**config.mk**
```make
export PLATFORM = asap7
export DESIGN_NAME = id_ex_stage_flat
export DESIGN_NICKNAME = d
export VERILOG_FILES = /design/src/rtl/id_ex_stage_if.sv /design/src/rtl/id_ex_stage.sv /design/src/flat_wrapper.sv
export SDC_FILE = /design/constraint.sdc
export NUM_CORES = 1
export LEC_CHECK = 0
export BUFFER_PORTS_ARGS = -buffer_cell BUFx2_ASAP7_75t_R
export CAP_MARGIN = 25
export CORE_ASPECT_RATIO = 1.75
export CORE_MARGIN = 3
export CORE_UTILIZATION = 53
export CORNER = TC
export DETAILED_ROUTE_END_ITERATION = 7
export GPL_TIMING_DRIVEN = 0
export PLACE_DENSITY = 0.83
export SYNTH_ARGS = -nofsm -noshare
export SYNTH_HDL_FRONTEND = slang
export SYNTH_SLANG_ARGS = --single-unit
```
**constraint.sdc**
```tcl
# times in ps, capacitances in fF
create_clock -name clk -period 480 [get_ports clk]
set_input_delay 96 -clock clk [delete_from_list [all_inputs] [get_ports clk]]
set_output_delay 96 -clock clk [all_outputs]
set_load 2 [all_outputs]
```
**src/rtl/id_ex_stage_if.sv**
```systemverilog
// id_ex_stage_if: decode-side inputs, forwarding sources and ALU-side outputs of the ID/EX register
interface id_ex_stage_if #(parameter int DW = 32, parameter int RW = 5);
   logic          id_valid, stall, flush;
   logic [3:0]    id_alu_control;
   logic [DW-1:0] id_rs_data, id_rt_data, id_imm;
   logic [RW-1:0] id_shamt, id_rs, id_rt, id_rd;
   logic [1:0]    id_op_sel;
   logic          id_reg_write, id_mem_read, id_mem_write, id_mem_to_reg;
   logic          exmem_reg_write, memwb_reg_write;
   logic [RW-1:0] exmem_rd, memwb_rd;
   logic [DW-1:0] exmem_result, memwb_result;
   logic [3:0]    alu_control;
   logic [DW-1:0] alu_a, alu_b, ex_store_data;
   logic          ex_valid, ex_reg_write, ex_mem_read, ex_mem_write, ex_mem_to_reg;
   logic [RW-1:0] ex_rd;
   logic          load_use_hazard;
   modport slave (
      input  id_valid, stall, flush, id_alu_control, id_rs_data, id_rt_data, id_imm,
             id_shamt, id_rs, id_rt, id_rd, id_op_sel,
             id_reg_write, id_mem_read, id_mem_write, id_mem_to_reg,
             exmem_reg_write, exmem_rd, exmem_result, memwb_reg_write, memwb_rd, memwb_result,
      output alu_control, alu_a, alu_b, ex_store_data, ex_valid, ex_rd,
             ex_reg_write, ex_mem_read, ex_mem_write, ex_mem_to_reg, load_use_hazard
   );
   modport master (
      output id_valid, stall, flush, id_alu_control, id_rs_data, id_rt_data, id_imm,
             id_shamt, id_rs, id_rt, id_rd, id_op_sel,
             id_reg_write, id_mem_read, id_mem_write, id_mem_to_reg,
             exmem_reg_write, exmem_rd, exmem_result, memwb_reg_write, memwb_rd, memwb_result,
      input  alu_control, alu_a, alu_b, ex_store_data, ex_valid, ex_rd,
             ex_reg_write, ex_mem_read, ex_mem_write, ex_mem_to_reg, load_use_hazard
   );
endinterface

```
**src/rtl/id_ex_stage.sv**
```systemverilog
// id_ex_stage: ID/EX pipeline register with result forwarding, ALU operand select and load-use bubbling
module id_ex_stage #(parameter int DW = 32, parameter int RW = 5) (
   input logic         clk,
   input logic         reset,
   id_ex_stage_if.slave bus
);
   logic          valid_r, rw_r, mr_r, mw_r, m2r_r;
   logic [3:0]    ctl_r;
   logic [1:0]    op_r;
   logic [DW-1:0] rs_d_r, rt_d_r, imm_r, fwd_rs, fwd_rt;
   logic [RW-1:0] shamt_r, rs_r, rt_r, rd_r;
   logic          hazard, live;

   assign hazard = valid_r & mr_r & (rd_r != '0) & ((rd_r == bus.id_rs) | (rd_r == bus.id_rt)) & bus.id_valid;
   assign live   = bus.id_valid & ~bus.flush & ~hazard;

   // forward the youngest in-flight result for each source; r0 is hard-wired and never forwarded
   always_comb begin
      fwd_rs = (rs_r == '0) ? rs_d_r :
               (bus.exmem_reg_write && bus.exmem_rd == rs_r) ? bus.exmem_result :
               (bus.memwb_reg_write && bus.memwb_rd == rs_r) ? bus.memwb_result : rs_d_r;
      fwd_rt = (rt_r == '0) ? rt_d_r :
               (bus.exmem_reg_write && bus.exmem_rd == rt_r) ? bus.exmem_result :
               (bus.memwb_reg_write && bus.memwb_rd == rt_r) ? bus.memwb_result : rt_d_r;
   end

   // stall keeps everything but refreshes operands so a retiring producer's value is not lost
   always_ff @(posedge clk) begin
      if (reset) begin
         {valid_r, rw_r, mr_r, mw_r, m2r_r} <= '0;
         {ctl_r, op_r, rs_d_r, rt_d_r, imm_r} <= '0;
         {shamt_r, rs_r, rt_r, rd_r} <= '0;
      end else if (bus.stall) begin
         rs_d_r <= fwd_rs;
         rt_d_r <= fwd_rt;
      end else begin
         valid_r <= live;
         ctl_r   <= live ? bus.id_alu_control : 4'b0;
         rw_r    <= live & bus.id_reg_write;
         mr_r    <= live & bus.id_mem_read;
         mw_r    <= live & bus.id_mem_write;
         m2r_r   <= live & bus.id_mem_to_reg;
         op_r    <= bus.id_op_sel;
         rs_d_r  <= bus.id_rs_data;
         rt_d_r  <= bus.id_rt_data;
         imm_r   <= bus.id_imm;
         shamt_r <= bus.id_shamt;
         rs_r    <= bus.id_rs;
         rt_r    <= bus.id_rt;
         rd_r    <= bus.id_rd;
      end
   end

   assign bus.alu_control     = ctl_r;
   assign bus.alu_a           = op_r[1] ? fwd_rt : fwd_rs;
   assign bus.alu_b           = (op_r == 2'b00) ? fwd_rt :
                                (op_r == 2'b01) ? imm_r :
                                (op_r == 2'b10) ? {{(DW-RW){1'b0}}, shamt_r} :
                                                  {{(DW-RW){1'b0}}, fwd_rs[RW-1:0]};
   assign bus.ex_store_data   = fwd_rt;
   assign bus.ex_valid        = valid_r;
   assign bus.ex_rd           = rd_r;
   assign bus.ex_reg_write    = rw_r;
   assign bus.ex_mem_read     = mr_r;
   assign bus.ex_mem_write    = mw_r;
   assign bus.ex_mem_to_reg   = m2r_r;
   assign bus.load_use_hazard = hazard;
endmodule

```
**src/flat_wrapper.sv**
```systemverilog
// flat-port wrapper written by rule: the top's interface ports become plain ports
module id_ex_stage_flat 
#(parameter int DW = 32, parameter int RW = 5)
  (clk, reset, bus_id_valid, bus_stall, bus_flush, bus_id_alu_control, bus_id_rs_data, bus_id_rt_data, bus_id_imm, bus_id_shamt, bus_id_rs, bus_id_rt, bus_id_rd, bus_id_op_sel, bus_id_reg_write, bus_id_mem_read, bus_id_mem_write, bus_id_mem_to_reg, bus_exmem_reg_write, bus_exmem_rd, bus_exmem_result, bus_memwb_reg_write, bus_memwb_rd, bus_memwb_result, bus_alu_control, bus_alu_a, bus_alu_b, bus_ex_store_data, bus_ex_valid, bus_ex_rd, bus_ex_reg_write, bus_ex_mem_read, bus_ex_mem_write, bus_ex_mem_to_reg, bus_load_use_hazard);
  id_ex_stage_if #(.DW(DW), .RW(RW)) bus_i ();
  input logic clk;
  input logic reset;
  input wire logic [$bits(bus_i.id_valid)-1:0] bus_id_valid;
  input wire logic [$bits(bus_i.stall)-1:0] bus_stall;
  input wire logic [$bits(bus_i.flush)-1:0] bus_flush;
  input wire logic [$bits(bus_i.id_alu_control)-1:0] bus_id_alu_control;
  input wire logic [$bits(bus_i.id_rs_data)-1:0] bus_id_rs_data;
  input wire logic [$bits(bus_i.id_rt_data)-1:0] bus_id_rt_data;
  input wire logic [$bits(bus_i.id_imm)-1:0] bus_id_imm;
  input wire logic [$bits(bus_i.id_shamt)-1:0] bus_id_shamt;
  input wire logic [$bits(bus_i.id_rs)-1:0] bus_id_rs;
  input wire logic [$bits(bus_i.id_rt)-1:0] bus_id_rt;
  input wire logic [$bits(bus_i.id_rd)-1:0] bus_id_rd;
  input wire logic [$bits(bus_i.id_op_sel)-1:0] bus_id_op_sel;
  input wire logic [$bits(bus_i.id_reg_write)-1:0] bus_id_reg_write;
  input wire logic [$bits(bus_i.id_mem_read)-1:0] bus_id_mem_read;
  input wire logic [$bits(bus_i.id_mem_write)-1:0] bus_id_mem_write;
  input wire logic [$bits(bus_i.id_mem_to_reg)-1:0] bus_id_mem_to_reg;
  input wire logic [$bits(bus_i.exmem_reg_write)-1:0] bus_exmem_reg_write;
  input wire logic [$bits(bus_i.exmem_rd)-1:0] bus_exmem_rd;
  input wire logic [$bits(bus_i.exmem_result)-1:0] bus_exmem_result;
  input wire logic [$bits(bus_i.memwb_reg_write)-1:0] bus_memwb_reg_write;
  input wire logic [$bits(bus_i.memwb_rd)-1:0] bus_memwb_rd;
  input wire logic [$bits(bus_i.memwb_result)-1:0] bus_memwb_result;
  output wire logic [$bits(bus_i.alu_control)-1:0] bus_alu_control;
  output wire logic [$bits(bus_i.alu_a)-1:0] bus_alu_a;
  output wire logic [$bits(bus_i.alu_b)-1:0] bus_alu_b;
  output wire logic [$bits(bus_i.ex_store_data)-1:0] bus_ex_store_data;
  output wire logic [$bits(bus_i.ex_valid)-1:0] bus_ex_valid;
  output wire logic [$bits(bus_i.ex_rd)-1:0] bus_ex_rd;
  output wire logic [$bits(bus_i.ex_reg_write)-1:0] bus_ex_reg_write;
  output wire logic [$bits(bus_i.ex_mem_read)-1:0] bus_ex_mem_read;
  output wire logic [$bits(bus_i.ex_mem_write)-1:0] bus_ex_mem_write;
  output wire logic [$bits(bus_i.ex_mem_to_reg)-1:0] bus_ex_mem_to_reg;
  output wire logic [$bits(bus_i.load_use_hazard)-1:0] bus_load_use_hazard;
  assign bus_i.id_valid = bus_id_valid;
  assign bus_i.stall = bus_stall;
  assign bus_i.flush = bus_flush;
  assign bus_i.id_alu_control = bus_id_alu_control;
  assign bus_i.id_rs_data = bus_id_rs_data;
  assign bus_i.id_rt_data = bus_id_rt_data;
  assign bus_i.id_imm = bus_id_imm;
  assign bus_i.id_shamt = bus_id_shamt;
  assign bus_i.id_rs = bus_id_rs;
  assign bus_i.id_rt = bus_id_rt;
  assign bus_i.id_rd = bus_id_rd;
  assign bus_i.id_op_sel = bus_id_op_sel;
  assign bus_i.id_reg_write = bus_id_reg_write;
  assign bus_i.id_mem_read = bus_id_mem_read;
  assign bus_i.id_mem_write = bus_id_mem_write;
  assign bus_i.id_mem_to_reg = bus_id_mem_to_reg;
  assign bus_i.exmem_reg_write = bus_exmem_reg_write;
  assign bus_i.exmem_rd = bus_exmem_rd;
  assign bus_i.exmem_result = bus_exmem_result;
  assign bus_i.memwb_reg_write = bus_memwb_reg_write;
  assign bus_i.memwb_rd = bus_memwb_rd;
  assign bus_i.memwb_result = bus_memwb_result;
  assign bus_alu_control = bus_i.alu_control;
  assign bus_alu_a = bus_i.alu_a;
  assign bus_alu_b = bus_i.alu_b;
  assign bus_ex_store_data = bus_i.ex_store_data;
  assign bus_ex_valid = bus_i.ex_valid;
  assign bus_ex_rd = bus_i.ex_rd;
  assign bus_ex_reg_write = bus_i.ex_reg_write;
  assign bus_ex_mem_read = bus_i.ex_mem_read;
  assign bus_ex_mem_write = bus_i.ex_mem_write;
  assign bus_ex_mem_to_reg = bus_i.ex_mem_to_reg;
  assign bus_load_use_hazard = bus_i.load_use_hazard;
  id_ex_stage #(.DW(DW), .RW(RW)) u_core (.clk(clk), .reset(reset), .bus(bus_i));
endmodule
```
**asap7_excerpts/config.mk**
```make
# From asap7/config.mk (excerpt)
# The design's config.mk overrides what is set with ?=.
export DONT_USE_CELLS          = *x1p*_ASAP7* *xp*_ASAP7*
export DONT_USE_CELLS          += SDF* ICG*
export PLACE_DENSITY ?= 0.60
export MIN_ROUTING_LAYER       ?= M2
export MIN_CLK_ROUTING_LAYER   ?= M4
export MAX_ROUTING_LAYER       ?= M7
```
**asap7_excerpts/tech.lef**
```lef
# From asap7/lef/asap7_tech_1x_201209.lef (excerpt)
LAYER M2
  TYPE ROUTING ;
  DIRECTION HORIZONTAL ;
  WIDTH 0.018 ;
  PITCH 0.045 0.036 ;
END M2
LAYER M3
  TYPE ROUTING ;
  DIRECTION VERTICAL ;
  PITCH 0.036 ;
  WIDTH 0.018 ;
END M3
LAYER M4
  TYPE ROUTING ;
  DIRECTION HORIZONTAL ;
  PITCH 0.048 ;
  WIDTH 0.024 ;
END M4
LAYER M5
  TYPE ROUTING ;
  DIRECTION VERTICAL ;
  PITCH 0.048 ;
  WIDTH 0.024 ;
END M5
LAYER M6
  TYPE ROUTING ;
  DIRECTION HORIZONTAL ;
  PITCH 0.064 ;
  WIDTH 0.032 ;
END M6
LAYER M7
  TYPE ROUTING ;
  DIRECTION VERTICAL ;
  PITCH 0.064 ;
  WIDTH 0.032 ;
  TYPE ROUTING ;
  DIRECTION VERTICAL ;
END M7
# From asap7/lef/asap7sc7p5t_28_R_1x_220121a.lef (excerpt)
SITE asap7sc7p5t
  CLASS CORE ;
  SIZE 0.054 BY 0.270 ;
END asap7sc7p5t
```
**asap7_excerpts/setRC.tcl**
```tcl
# From asap7/setRC.tcl (excerpt)
# kohm/um and fF/um, for estimates until the routed wires are extracted.
set_layer_rc -layer M2 -resistance 4.62311E-02 -capacitance 1.84542E-01
set_layer_rc -layer M3 -resistance 3.63251E-02 -capacitance 1.53955E-01
set_layer_rc -layer M4 -resistance 2.03083E-02 -capacitance 1.89434E-01
set_layer_rc -layer M5 -resistance 1.93005E-02 -capacitance 1.71593E-01
set_layer_rc -layer M6 -resistance 1.18619E-02 -capacitance 1.76146E-01
set_layer_rc -layer M7 -resistance 1.25311E-02 -capacitance 1.47030E-01
set_wire_rc -signal -resistance 3.23151E-02 -capacitance 1.73323E-01
set_wire_rc -clock -resistance 5.13971E-02 -capacitance 1.44549E-01
```
**asap7_excerpts/cells.lib**
```liberty
/* An excerpt, not the whole library; the values are those that the flow read. It holds, for a
   selection of cell families, the type with the most instances after synthesis of run 1. It also
   covers part of the worst setup path after synthesis of run 1. Delay tables are given for some
   arcs of that path, cut to the rows and columns near its slews and loads. Where several tables fit
   an arc's edges, the slowest sets its delay; tables that set no delay on this path are left out.
   Further tables are examples, with their first few index points only. Units and nominal
   conditions, the same in each file, are given once. Other cells, attributes and tables are
   omitted. */
/* asap7/lib/NLDM/asap7sc7p5t_AO_RVT_TT_nldm_211120.lib.gz */
library (asap7sc7p5t_AO_RVT_TT_nldm_211120) {
  delay_model : table_lookup;
  capacitive_load_unit (1,ff);
  leakage_power_unit : "1pW";
  time_unit : "1ps";
  voltage_unit : "1V";
  input_threshold_pct_fall : 50;
  input_threshold_pct_rise : 50;
  nom_temperature : 25;
  nom_voltage : 0.7;
  output_threshold_pct_fall : 50;
  output_threshold_pct_rise : 50;
  slew_lower_threshold_pct_fall : 10;
  slew_lower_threshold_pct_rise : 10;
  slew_upper_threshold_pct_fall : 90;
  slew_upper_threshold_pct_rise : 90;
  operating_conditions (PVT_0P7V_25C) {
    process : 1;
    temperature : 25;
    voltage : 0.7;
  }
  lu_table_template (delay_template_7x7_x1) {
    variable_1 : input_net_transition;
    variable_2 : total_output_net_capacitance;
  }
  cell (AO32x1_ASAP7_75t_R) {
    area : 0.11664;
    pin (Y) {
      direction : output;
      function : "(A1 * A2 * A3) + (B1 * B2)";
      timing () {
        related_pin : "B2";
        timing_sense : positive_unate;
        timing_type : combinational;
        when : "(A1 * A2 * !A3 * B1)";
        cell_fall (delay_template_7x7_x1) {
          index_1 ("5, 10");
          index_2 ("0.72, 1.44");
          values ( \
            "28.6414, 32.1138", \
            "30.1156, 33.5554" \
          );
        }
      }
    }
    pin (A1) {
      direction : input;
      capacitance : 0.502399;
    }
    pin (A2) {
      direction : input;
      capacitance : 0.416872;
    }
    pin (A3) {
      direction : input;
      capacitance : 0.465327;
    }
    pin (B1) {
      direction : input;
      capacitance : 0.443051;
    }
    pin (B2) {
      direction : input;
      capacitance : 0.401133;
    }
  }
}
/* asap7/lib/NLDM/asap7sc7p5t_INVBUF_RVT_TT_nldm_220122.lib.gz */
library (asap7sc7p5t_INVBUF_RVT_TT_nldm_211120) {
  lu_table_template (delay_template_7x7_x1) {
    variable_1 : input_net_transition;
    variable_2 : total_output_net_capacitance;
  }
  cell (BUFx12f_ASAP7_75t_R) {
    area : 0.26244;
    pin (Y) {
      direction : output;
      function : "A";
      timing () {
        related_pin : "A";
        timing_sense : positive_unate;
        timing_type : combinational;
        cell_fall (delay_template_7x7_x1) {
          index_1 ("10, 20, 40");
          index_2 ("5.76, 11.52");
          values ( \
            "18.1214, 20.4883", \
            "21.6225, 23.9807", \
            "27.5888, 30.0249" \
          );
        }
      }
    }
    pin (A) {
      direction : input;
      capacitance : 2.34288;
    }
  }
  cell (BUFx6f_ASAP7_75t_R) {
    area : 0.1458;
    pin (Y) {
      direction : output;
      function : "A";
      timing () {
        related_pin : "A";
        timing_sense : positive_unate;
        timing_type : combinational;
        cell_rise (delay_template_7x7_x1) {
          index_1 ("10, 20");
          index_2 ("2.88, 5.76, 11.52");
          values ( \
            "16.4199, 18.8364, 23.095", \
            "19.7255, 22.1322, 26.3731" \
          );
        }
      }
    }
    pin (A) {
      direction : input;
      capacitance : 1.20287;
    }
  }
  cell (INVx1_ASAP7_75t_R) {
    area : 0.04374;
    leakage_power () {
      value : 51.1588;
    }
    pin (Y) {
      direction : output;
      function : "!A";
    }
    pin (A) {
      direction : input;
      capacitance : 0.619928;
    }
  }
}
/* asap7/lib/NLDM/asap7sc7p5t_OA_RVT_TT_nldm_211120.lib.gz */
library (asap7sc7p5t_OA_RVT_TT_nldm_211120) {
  lu_table_template (delay_template_7x7_x1) {
    variable_1 : input_net_transition;
    variable_2 : total_output_net_capacitance;
  }
  cell (OA21x2_ASAP7_75t_R) {
    area : 0.10206;
    leakage_power () {
      value : 177.822;
    }
    pin (Y) {
      direction : output;
      function : "(A1 * B) + (A2 * B)";
      timing () {
        related_pin : "A2";
        timing_sense : positive_unate;
        timing_type : combinational;
        cell_fall (delay_template_7x7_x1) {
          index_1 ("5, 10");
          index_2 ("1.44, 2.88, 5.76");
          values ( \
            "23.7496, 27.2029, 32.9431", \
            "25.1128, 28.5773, 34.3032" \
          );
        }
      }
    }
    pin (A1) {
      direction : input;
      capacitance : 0.554684;
    }
    pin (A2) {
      direction : input;
      capacitance : 0.584891;
    }
    pin (B) {
      direction : input;
      capacitance : 0.572654;
    }
  }
}
/* asap7/lib/NLDM/asap7sc7p5t_SEQ_RVT_TT_nldm_220123.lib */
library (asap7sc7p5t_SEQ_RVT_TT_nldm_220123) {
  power_lut_template (passive_power_template_7x1) {
    variable_1 : input_transition_time;
  }
  cell (DFFHQNx1_ASAP7_75t_R) {
    area : 0.2916;
    leakage_power () {
      value : 229.737;
    }
    pin (QN) {
      direction : output;
      function : "IQN";
    }
    pin (CLK) {
      direction : input;
      capacitance : 0.474736;
      internal_power () {
        when : "(!D * !QN)";
        fall_power (passive_power_template_7x1) {
          index_1 ("5, 10");
          values ( \
            "0.573837, 0.570405" \
          );
        }
      }
    }
    pin (D) {
      direction : input;
      capacitance : 0.558822;
    }
    ff (IQN,IQNN) {
      clocked_on : "CLK";
      next_state : "!D";
    }
  }
}
/* asap7/lib/NLDM/asap7sc7p5t_SIMPLE_RVT_TT_nldm_211120.lib.gz */
library (asap7sc7p5t_SIMPLE_RVT_TT_nldm_211120) {
  lu_table_template (delay_template_7x7_x1) {
    variable_1 : input_net_transition;
    variable_2 : total_output_net_capacitance;
  }
  cell (AND4x1_ASAP7_75t_R) {
    area : 0.10206;
    pin (Y) {
      direction : output;
      function : "(A * B * C * D)";
      timing () {
        related_pin : "B";
        timing_sense : positive_unate;
        timing_type : combinational;
        cell_rise (delay_template_7x7_x1) {
          index_1 ("5, 10");
          index_2 ("0.72, 1.44");
          values ( \
            "27.9987, 32.177", \
            "29.0644, 33.2194" \
          );
        }
      }
    }
    pin (A) {
      direction : input;
      capacitance : 0.59462;
    }
    pin (B) {
      direction : input;
      capacitance : 0.552521;
    }
    pin (C) {
      direction : input;
      capacitance : 0.549304;
    }
    pin (D) {
      direction : input;
      capacitance : 0.567779;
    }
  }
  cell (NAND2x2_ASAP7_75t_R) {
    area : 0.1458;
    pin (Y) {
      direction : output;
      function : "(!A) + (!B)";
      timing () {
        related_pin : "A";
        timing_sense : negative_unate;
        timing_type : combinational;
        cell_fall (delay_template_7x7_x1) {
          index_1 ("10, 20");
          index_2 ("5.76, 11.52");
          values ( \
            "15.0795, 23.3684", \
            "17.5274, 25.8367" \
          );
        }
      }
    }
    pin (A) {
      direction : input;
      capacitance : 1.92205;
    }
    pin (B) {
      direction : input;
      capacitance : 2.03952;
    }
  }
  cell (XOR2x2_ASAP7_75t_R) {
    area : 0.16038;
    pin (Y) {
      direction : output;
      function : "(A * !B) + (!A * B)";
      timing () {
        related_pin : "B";
        timing_sense : negative_unate;
        timing_type : combinational;
        when : "A";
        cell_rise (delay_template_7x7_x1) {
          index_1 ("5, 10");
          index_2 ("1.44, 2.88, 5.76");
          values ( \
            "32.5345, 36.3248, 42.84", \
            "34.2749, 38.0655, 44.5554" \
          );
        }
      }
    }
    pin (A) {
      direction : input;
      capacitance : 0.920837;
    }
    pin (B) {
      direction : input;
      capacitance : 0.972031;
    }
  }
}
```
-- Use of the excerpt's cells after synthesis of run 1
- cells by type (cell ; count ; area (µm²)):
    OA21x2 ; 146 ; 14.901
    DFFHQNx1 ; 127 ; 37.033
    INVx1 ; 105 ; 4.593
    AO32x1 ; 63 ; 7.348
    BUFx6f ; 34 ; 4.957
    XOR2x2 ; 15 ; 2.406
    AND4x1 ; 5 ; 0.510
    BUFx12f ; 3 ; 0.787
    NAND2x2 ; 1 ; 0.146
    types not in the excerpt (32) ; 444 ; 52.532
    all cells ; 943 ; 125.213

-- Cell delays on the worst setup path before layout of run 1
No wires, ideal clock.
- path kind: input to output
- input arrival: 96.0 ps
- arcs (cell ; arc ; edges ; input slew (ps) ; fanout ; output load (fF) ; arc delay (ps)):
    XOR2x2 ; B -> Y ; fall -> rise ; 0.0 ; 1 ; 0.55 ; 28.5
    AND4x1 ; B -> Y ; rise -> rise ; 9.4 ; 1 ; 1.20 ; 31.7
    BUFx6f ; A -> Y ; rise -> rise ; 18.8 ; 7 ; 9.22 ; 24.3
    NAND2x2 ; A -> Y ; rise -> fall ; 17.9 ; 5 ; 9.08 ; 21.8
    BUFx12f ; A -> Y ; fall -> fall ; 32.4 ; 10 ; 10.29 ; 27.2
    AO31x2 ; A2 -> Y ; fall -> fall ; 12.1 ; 1 ; 0.40 ; 18.9
    AO32x1 ; B2 -> Y ; fall -> fall ; 6.0 ; 1 ; 1.20 ; 31.3
    BUFx6f ; A -> Y ; fall -> fall ; 15.1 ; 4 ; 3.75 ; 20.2
    OA21x2 ; A2 -> Y ; fall -> fall ; 9.0 ; 1 ; 2.00 ; 26.2
- arrival time: 326.0 ps
- data required time: 384.0 ps
- setup slack: 58.0 ps

==> flow_metrics.py, run 1 <==
metrics = {
    "detailed_routing": {
        "first_iter_violations": 321,
        "routedWlPerCell_um": 3.24,
        "drtPass1Iterations": 4,
        "drc": 0,
        "antenna_left": 0,
        "routed_wirelength_mm": 4.71,
        "viasPerCell": 7.85,
        "dr_total_vias": 11420,
    },
    "global_route": {
        "grtUsageTotal": 0.117,
        "grt_pass1_vias": 10538,
        "grt-ovfl-total": 0,
        "grt_pass1_wl_mm": 6.51,
        "grt_max_degree": 17,
    },
    "worst_setup_path": {
        "rr_startpoint": "u_core.rs_r[3]",
        "r2r_cells": 8,
        "critPathCaptureType": "output pin",
        "worstPathMaxFanout": 7,
        "arrival_ps": 425,
        "crit_path_frequent_cell": "BUFx6f",
        "crit_slowest_cell": "DFFHQNx2",
        "r2r_slack_ps": 123,
        "max_stage_delay_ps": 74,
        "crit_path_start_kind": "flop",
        "critPathKind": "reg2out",
        "rr_endpoint": "u_core.rs_d_r[14]",
        "crit_chain": "XOR2x2, AND5x1, OA211x2, BUFx6f, AO32x1, AO221x1, OA21x2, BUFx6f",
        "crit_required_ps": 384,
    },
    "place": {
        "hpwl_mm": 3.84,
        "gp_congestion": 0.600,
        "place_inst": 1407,
        "port_buffers": 316,
        "pre_cts_slack_ps": -6.95,
    },
    "power": {
        "leakagePower_nw": 158,
        "power.share.switching": 0.275,
        "p_int_mw": 0.783,
        "ir_drop_uv": 2000,
        "clockPowerShare": 0.365,
        "comb_power_share": 0.315,
        "pwr_density_cell_nw_per_um2": 6550,
        "seqPwrFrac": 0.320,
        "p_sw_mw": 0.297,
    },
    "yosys": {
        "synth_fp_nets": 1150,
        "syn_inst": 943,
        "synth_top_area_frac": 0.296,
        "ys_seq_elements": 127,
        "syn_avg_cell_area_sq_um": 0.133,
        "ys_seq_area_frac": 0.296,
        "yosys.cell_count.top_type": "OA21x2",
        "ys_warn_count": 1,
        "synth_area_sq_um": 125,
        "synth_top_cell_by_area": "DFFHQNx1",
        "synth.top_cells.by_area": "DFFHQNx1, OA21x2, OA211x2",
        "synth_flop_cell": "DFFHQNx1",
        "yosys.cell_types.count": 41,
        "synthTopCellsByCount": "OA21x2, DFFHQNx1, INVx1, BUFx2, OA211x2",
        "ys_async_sr_fraction": 0,
    },
    "cells_and_area": {
        "layout.nets": 1502,
        "diodes": 0,
        "final_core_util": 0.715,
        "multi_input_area_sq_um": 71.2,
        "fin_cells": 1455,
        "final-seq-area_sq_um": 37.0,
        "fill_cells": 1249,
        "reg_top3": "u_core.imm_r x32, u_core.rs_d_r x32, u_core.rt_d_r x32",
        "syn_to_final_growth_pct": 31.8,
        "layout-drive-gt1-share": 0.647,
    },
    "clock_tree": {
        "clockRootBuffer": "BUFx4",
        "h-tree-depth": 4,
        "clk_latency_ps": 87,
        "cts_inserted_buffers": 17,
        "clock_sinks": 127,
        "clk_pin_slew_ps": 15,
        "cts.path.max_buffers": 2,
        "cts_tree": "done",
    },
    "floorplan": {
        "die_width_um": 17.6,
        "io_pins": 318,
        "die-area_sq_um": 464,
        "rows": 74,
        "core_area_sq_um": 231,
        "initial_core_util": 0.542,
        "die_y_um": 26.3,
    },
    "sta": {
        "maxSlewViolCount": 0,
        "post-route-period-util": 1.09,
        "rsz0062_at_grt": "true",
        "final.min_clock_period_ps": 521,
        "fin_tns_setup_ps": -2572,
        "fmax_mhz": 1920,
        "finalHoldViolCount": 0,
        "setup_viol": 96,
        "max_slew_margin": 0.742,
        "worst_pin_slew_ps": 82.7,
        "setup_ws_ps": -40.8,
        "fin_worst_skew_ps": 5.24,
    },
    "min_path": {
        "hold_start": "bus_id_alu_control[1]",
        "hold_depth": 2,
        "holdPathEnd": "u_core.bus.alu_control[1]",
        "worstHoldPathType": "in2reg",
    },
    "flow_run": {
        "maxCapViolations": 0,
    },
    "status": {
        "status": "finished with violations",
        "violations": "negative setup slack",
    },
}
[how the worst max path moves through the flow]
stage	endpoint	depth (start not counted)	start
3_5_place_dp	bus_alu_a[23]	11	bus_exmem_rd[1]
3_3_place_gp	bus_alu_a[26]	11	bus_exmem_rd[1]
4_1_cts	bus_alu_a[23]	10	u_core.rt_r[0]
5_1_grt	bus_alu_a[21]	8	u_core.rs_r[3]
6_report	bus_alu_a[21]	8	u_core.rs_r[3]
2_1_floorplan	bus_alu_a[30]	9	bus_exmem_rd[2]
[power groups by stage]
| stage | Sequential (mW) | Combinational, mW | Clock, mW |
|---|---|---|---|
| after floorplan | 0.354 | 0.209 | 0 |
| after global placement | 0.355 | 0.304 | 0 |
| after detailed placement | 0.355 | 0.306 | 0 |
| after CTS | 0.346 | 0.328 | 0.395 |
| after global routing | 0.346 | 0.352 | 0.406 |
| final | 0.346 | 0.340 | 0.395 |
[critical path: cells and delay by family, from the launching register on]
| kind | cells | cell delay [ps] |
|---|---|---|
| AO/OA/AOI/OAI | 4 | 134 |
| flip-flops | 1 | 74 |
| buffers and inverters | 2 | 45 |
| XOR/XNOR | 1 | 40 |
| AND/OR/NAND/NOR | 1 | 39 |
[metrics by stage]
step | instance area [sq um] | hold slack, ps | power [mW]
4_1_cts | 163 | 26.8 | 1.07
5_1_grt | 165 | 23.6 | 1.10
6_report | 165 | 29.0 | 1.08
3_3_place_gp | 153 | 67.5 | 0.659
2_1_floorplan | 125 | 66.5 | 0.563
3_5_place_dp | 153 | 68.4 | 0.661
[repair_timing]
action / CTS / global route
setup endpoints to repair: 96 / 96
pin swaps: 7 / 9
resized for setup: 79 / 76
setup buffers: 17 / 4
gates cloned: 2 / 1
hold buffers: 0 / 0
[layout make-up]
type | count | area share
well taps | 148 | 0.0261
clock inverters | 3 | 0.00159
repair buffers | 340 | 0.178
flip-flops and latches | 127 | 0.224
multi-input cells | 579 | 0.431
clock buffers | 28 | 0.0359
plain buffers | 120 | 0.0731
inverters | 110 | 0.0296
[cell usage in the layout, fill, tap and decap left out, types with 11 or more instances in the layout]
cell type | Yosys | layout
BUFx6f | 34 | 89
BUFx10 | 0 | 20
NAND2x1 | 24 | 23
INVx1 | 105 | 105
AOI21x1 | 11 | 11
AOI22x1 | 11 | 11
AO221x1 | 49 | 49
DFFHQNx1 | 127 | 126
AND3x1 | 32 | 32
OA21x2 | 146 | 146
OA211x2 | 81 | 81
XOR2x2 | 15 | 15
BUFx3 | 2 | 43
AO32x1 | 63 | 63
OR2x2 | 34 | 34
BUFx2 | 84 | 324
AO31x2 | 32 | 32
[layer usage]
metal / vias to the layer above / global-route usage / wire length (um)
M1: 4172 / - / -
M2: 5952 / 0.196 / 1310
M3: 1045 / 0.223 / 2110
M4: 249 / 0.0811 / 808
M5: 2 / 0.0785 / 479
M6: 0 / 0 / 0
M7: - / 0 / 0
[cells by family after synthesis]
family,share of synthesized area
xor gates and xnor gates,0.0404
DFF,0.296
buffers and inverters,0.139
and+or+nand+nor,0.0915
AOI/OAI and AO/OA,0.433
Note: power is estimated with default switching activity, not from simulation.
==> inputs of run 2 (changes only) <==
- GPL_TIMING_DRIVEN: 0 -> unset
==> flow_metrics.py, run 2 (synthesis gave the netlist of run 1 again) <==
metrics = {
    "clock_tree": {
        "holdBufCountCts": 0,
        "clk_pin_slew_ps": 16,
        "cts_tree": "done",
        "cts_inserted_buffers": 17,
        "cts.path.max_buffers": 2,
        "clk_latency_ps": 85,
        "clock_sinks": 127,
        "clockRootBuffer": "BUFx4",
        "h-tree-depth": 4,
    },
    "worst_setup_path": {
        "critPathCaptureType": "output pin",
        "worstPathMaxFanout": 6,
        "crit_required_ps": 384,
        "critPathKind": "reg2out",
        "r2r_cells": 8,
        "crit_path_start_kind": "flop",
        "arrival_ps": 412,
    },
    "global_route": {
        "grt_pass1_vias": 10111,
        "grt_pass1_wl_mm": 6.19,
        "grt_max_degree": 98,
        "grt-ovfl-total": 0,
        "grtUsageTotal": 0.110,
    },
    "floorplan": {
        "die_y_um": 26.3,
        "die_width_um": 17.6,
        "io_pins": 318,
        "rows": 74,
        "initial_core_util": 0.542,
        "core_area_sq_um": 231,
        "die-area_sq_um": 464,
    },
    "min_path": {
        "worstHoldPathType": "in2reg",
        "hold_depth": 2,
    },
    "sta": {
        "maxSlewViolCount": 0,
        "worst_pin_slew_ps": 141,
        "rsz0062_at_grt": "true",
        "setup_viol": 90,
        "max_slew_margin": 0.558,
        "final.min_clock_period_ps": 508,
        "post-route-period-util": 1.06,
        "setup_ws_ps": -28.0,
        "fmax_mhz": 1970,
        "fin_worst_skew_ps": 4.52,
        "finalHoldViolCount": 0,
    },
    "place": {
        "hpwl_mm": 3.29,
        "pre_cts_slack_ps": 1.80,
        "port_buffers": 317,
        "gp_congestion": 0.576,
    },
    "detailed_routing": {
        "wl_m3_mm": 2.01,
        "drtPass1Iterations": 6,
        "routed_wirelength_mm": 4.43,
        "dr_total_vias": 11129,
        "wl_m2_mm": 1.29,
        "antenna_left": 0,
        "dr_wl_m4_um": 750,
        "drc": 0,
        "highest_layer": "M5",
        "routedWlPerCell_um": 3.19,
        "viasPerCell": 8.01,
        "first_iter_violations": 366,
    },
    "flow_run": {
        "maxCapViolations": 0,
    },
    "power": {
        "leakagePower_nw": 152,
        "pwr_density_cell_nw_per_um2": 6590,
        "ir_drop_uv": 2460,
        "finalPower_mw": 1.06,
    },
    "cells_and_area": {
        "reg_top3": "u_core.imm_r x32, u_core.rs_d_r x32, u_core.rt_d_r x32",
        "layout.nets": 1436,
        "syn_to_final_growth_pct": 28.1,
        "fill_cells": 1080,
        "layout-drive-gt1-share": 0.634,
        "layout_common_cells": "BUFx2, OA21x2, DFFHQNx1, INVx1, BUFx6f",
        "diodes": 0,
        "final_common_cell": "BUFx2",
    },
    "status": {
        "status": "finished with violations",
        "violations": "negative setup slack",
    },
}
[run 2: cell count changes in the layout (fill, tap and decap cells not counted), sizes merged]
| cell | before | now |
|---|---|---|
| BUF | 488 | 422 |
| INV | 113 | 114 |
[run 2: per-stage QoR]
step | std cells | utilization | area, sq um | hold WS, ps | setup TNS [ps]
after floorplan | 943 | - | 125 | 66.5 | 0
after global placement | 1318 | 0.626 | 145 | 67.8 | 0
after detailed placement | 1318 | 0.626 | 145 | 68.2 | 0
after CTS | 1378 | 0.677 | 156 | 25.7 | -1961
after global routing | 1390 | 0.695 | 160 | 23.0 | -3128
final | 1390 | 0.695 | 160 | 29.5 | -1812
[run 2: worst max-delay path, stage by stage, from the launching register on]
cell	delay (ps)
DFFHQNx1	59
XOR2x2	38
AND4x1	35
BUFx6f	26
BUFx3	24
AND3x1	27
AO31x2	24
AO32x1	39
OA21x2	29
BUFx2	23
[run 2: what timing repair did]
action                                  CTS  global route
setup buffers                            26            11
gates cloned                              2             1
pin swaps                                 2            25
gates resized for setup                 103            91
endpoints found under the setup margin   96            96
[run 2: metal layers]
layer	global-route usage	vias to the layer above
M7	0	-
M6	0	0
M5	0.0690	0
M4	0.0722	209
M3	0.207	1010
M2	0.194	5868
M1	-	4042
[run 2: cell type report]
cell class | count | area, sq um | area share
Clock inverter | 4 | 0.321 | 0.00200
Clock buffer | 28 | 5.70 | 0.0355
Inverter | 110 | 4.94 | 0.0308
Sequential cell | 127 | 37.1 | 0.231
Multi-Input combinational cell | 579 | 71.3 | 0.444
Tap cell | 148 | 4.32 | 0.0269
Timing Repair Buffer | 394 | 36.7 | 0.229
[run 2: worst paths after layout]
path | to | startpoint | slack (ps)
max | bus_alu_b[7] | u_core.rt_r[1] | -28
min | u_core.bus.alu_control[3] | bus_id_alu_control[3] | 30
max reg2reg | u_core.rs_d_r[28] | u_core.rs_r[1] | 124
min reg2reg | u_core.rs_d_r[0] | u_core.rs_d_r[0] | 69
[run 2: where the power goes]
part | switching, mW | internal [mW] | leakage, nW
Combinational | 0.146 | 0.182 | 114
Clock | 0.134 | 0.248 | 8.83
Sequential | 0.0110 | 0.337 | 29.1
Total | 0.291 | 0.767 | 152
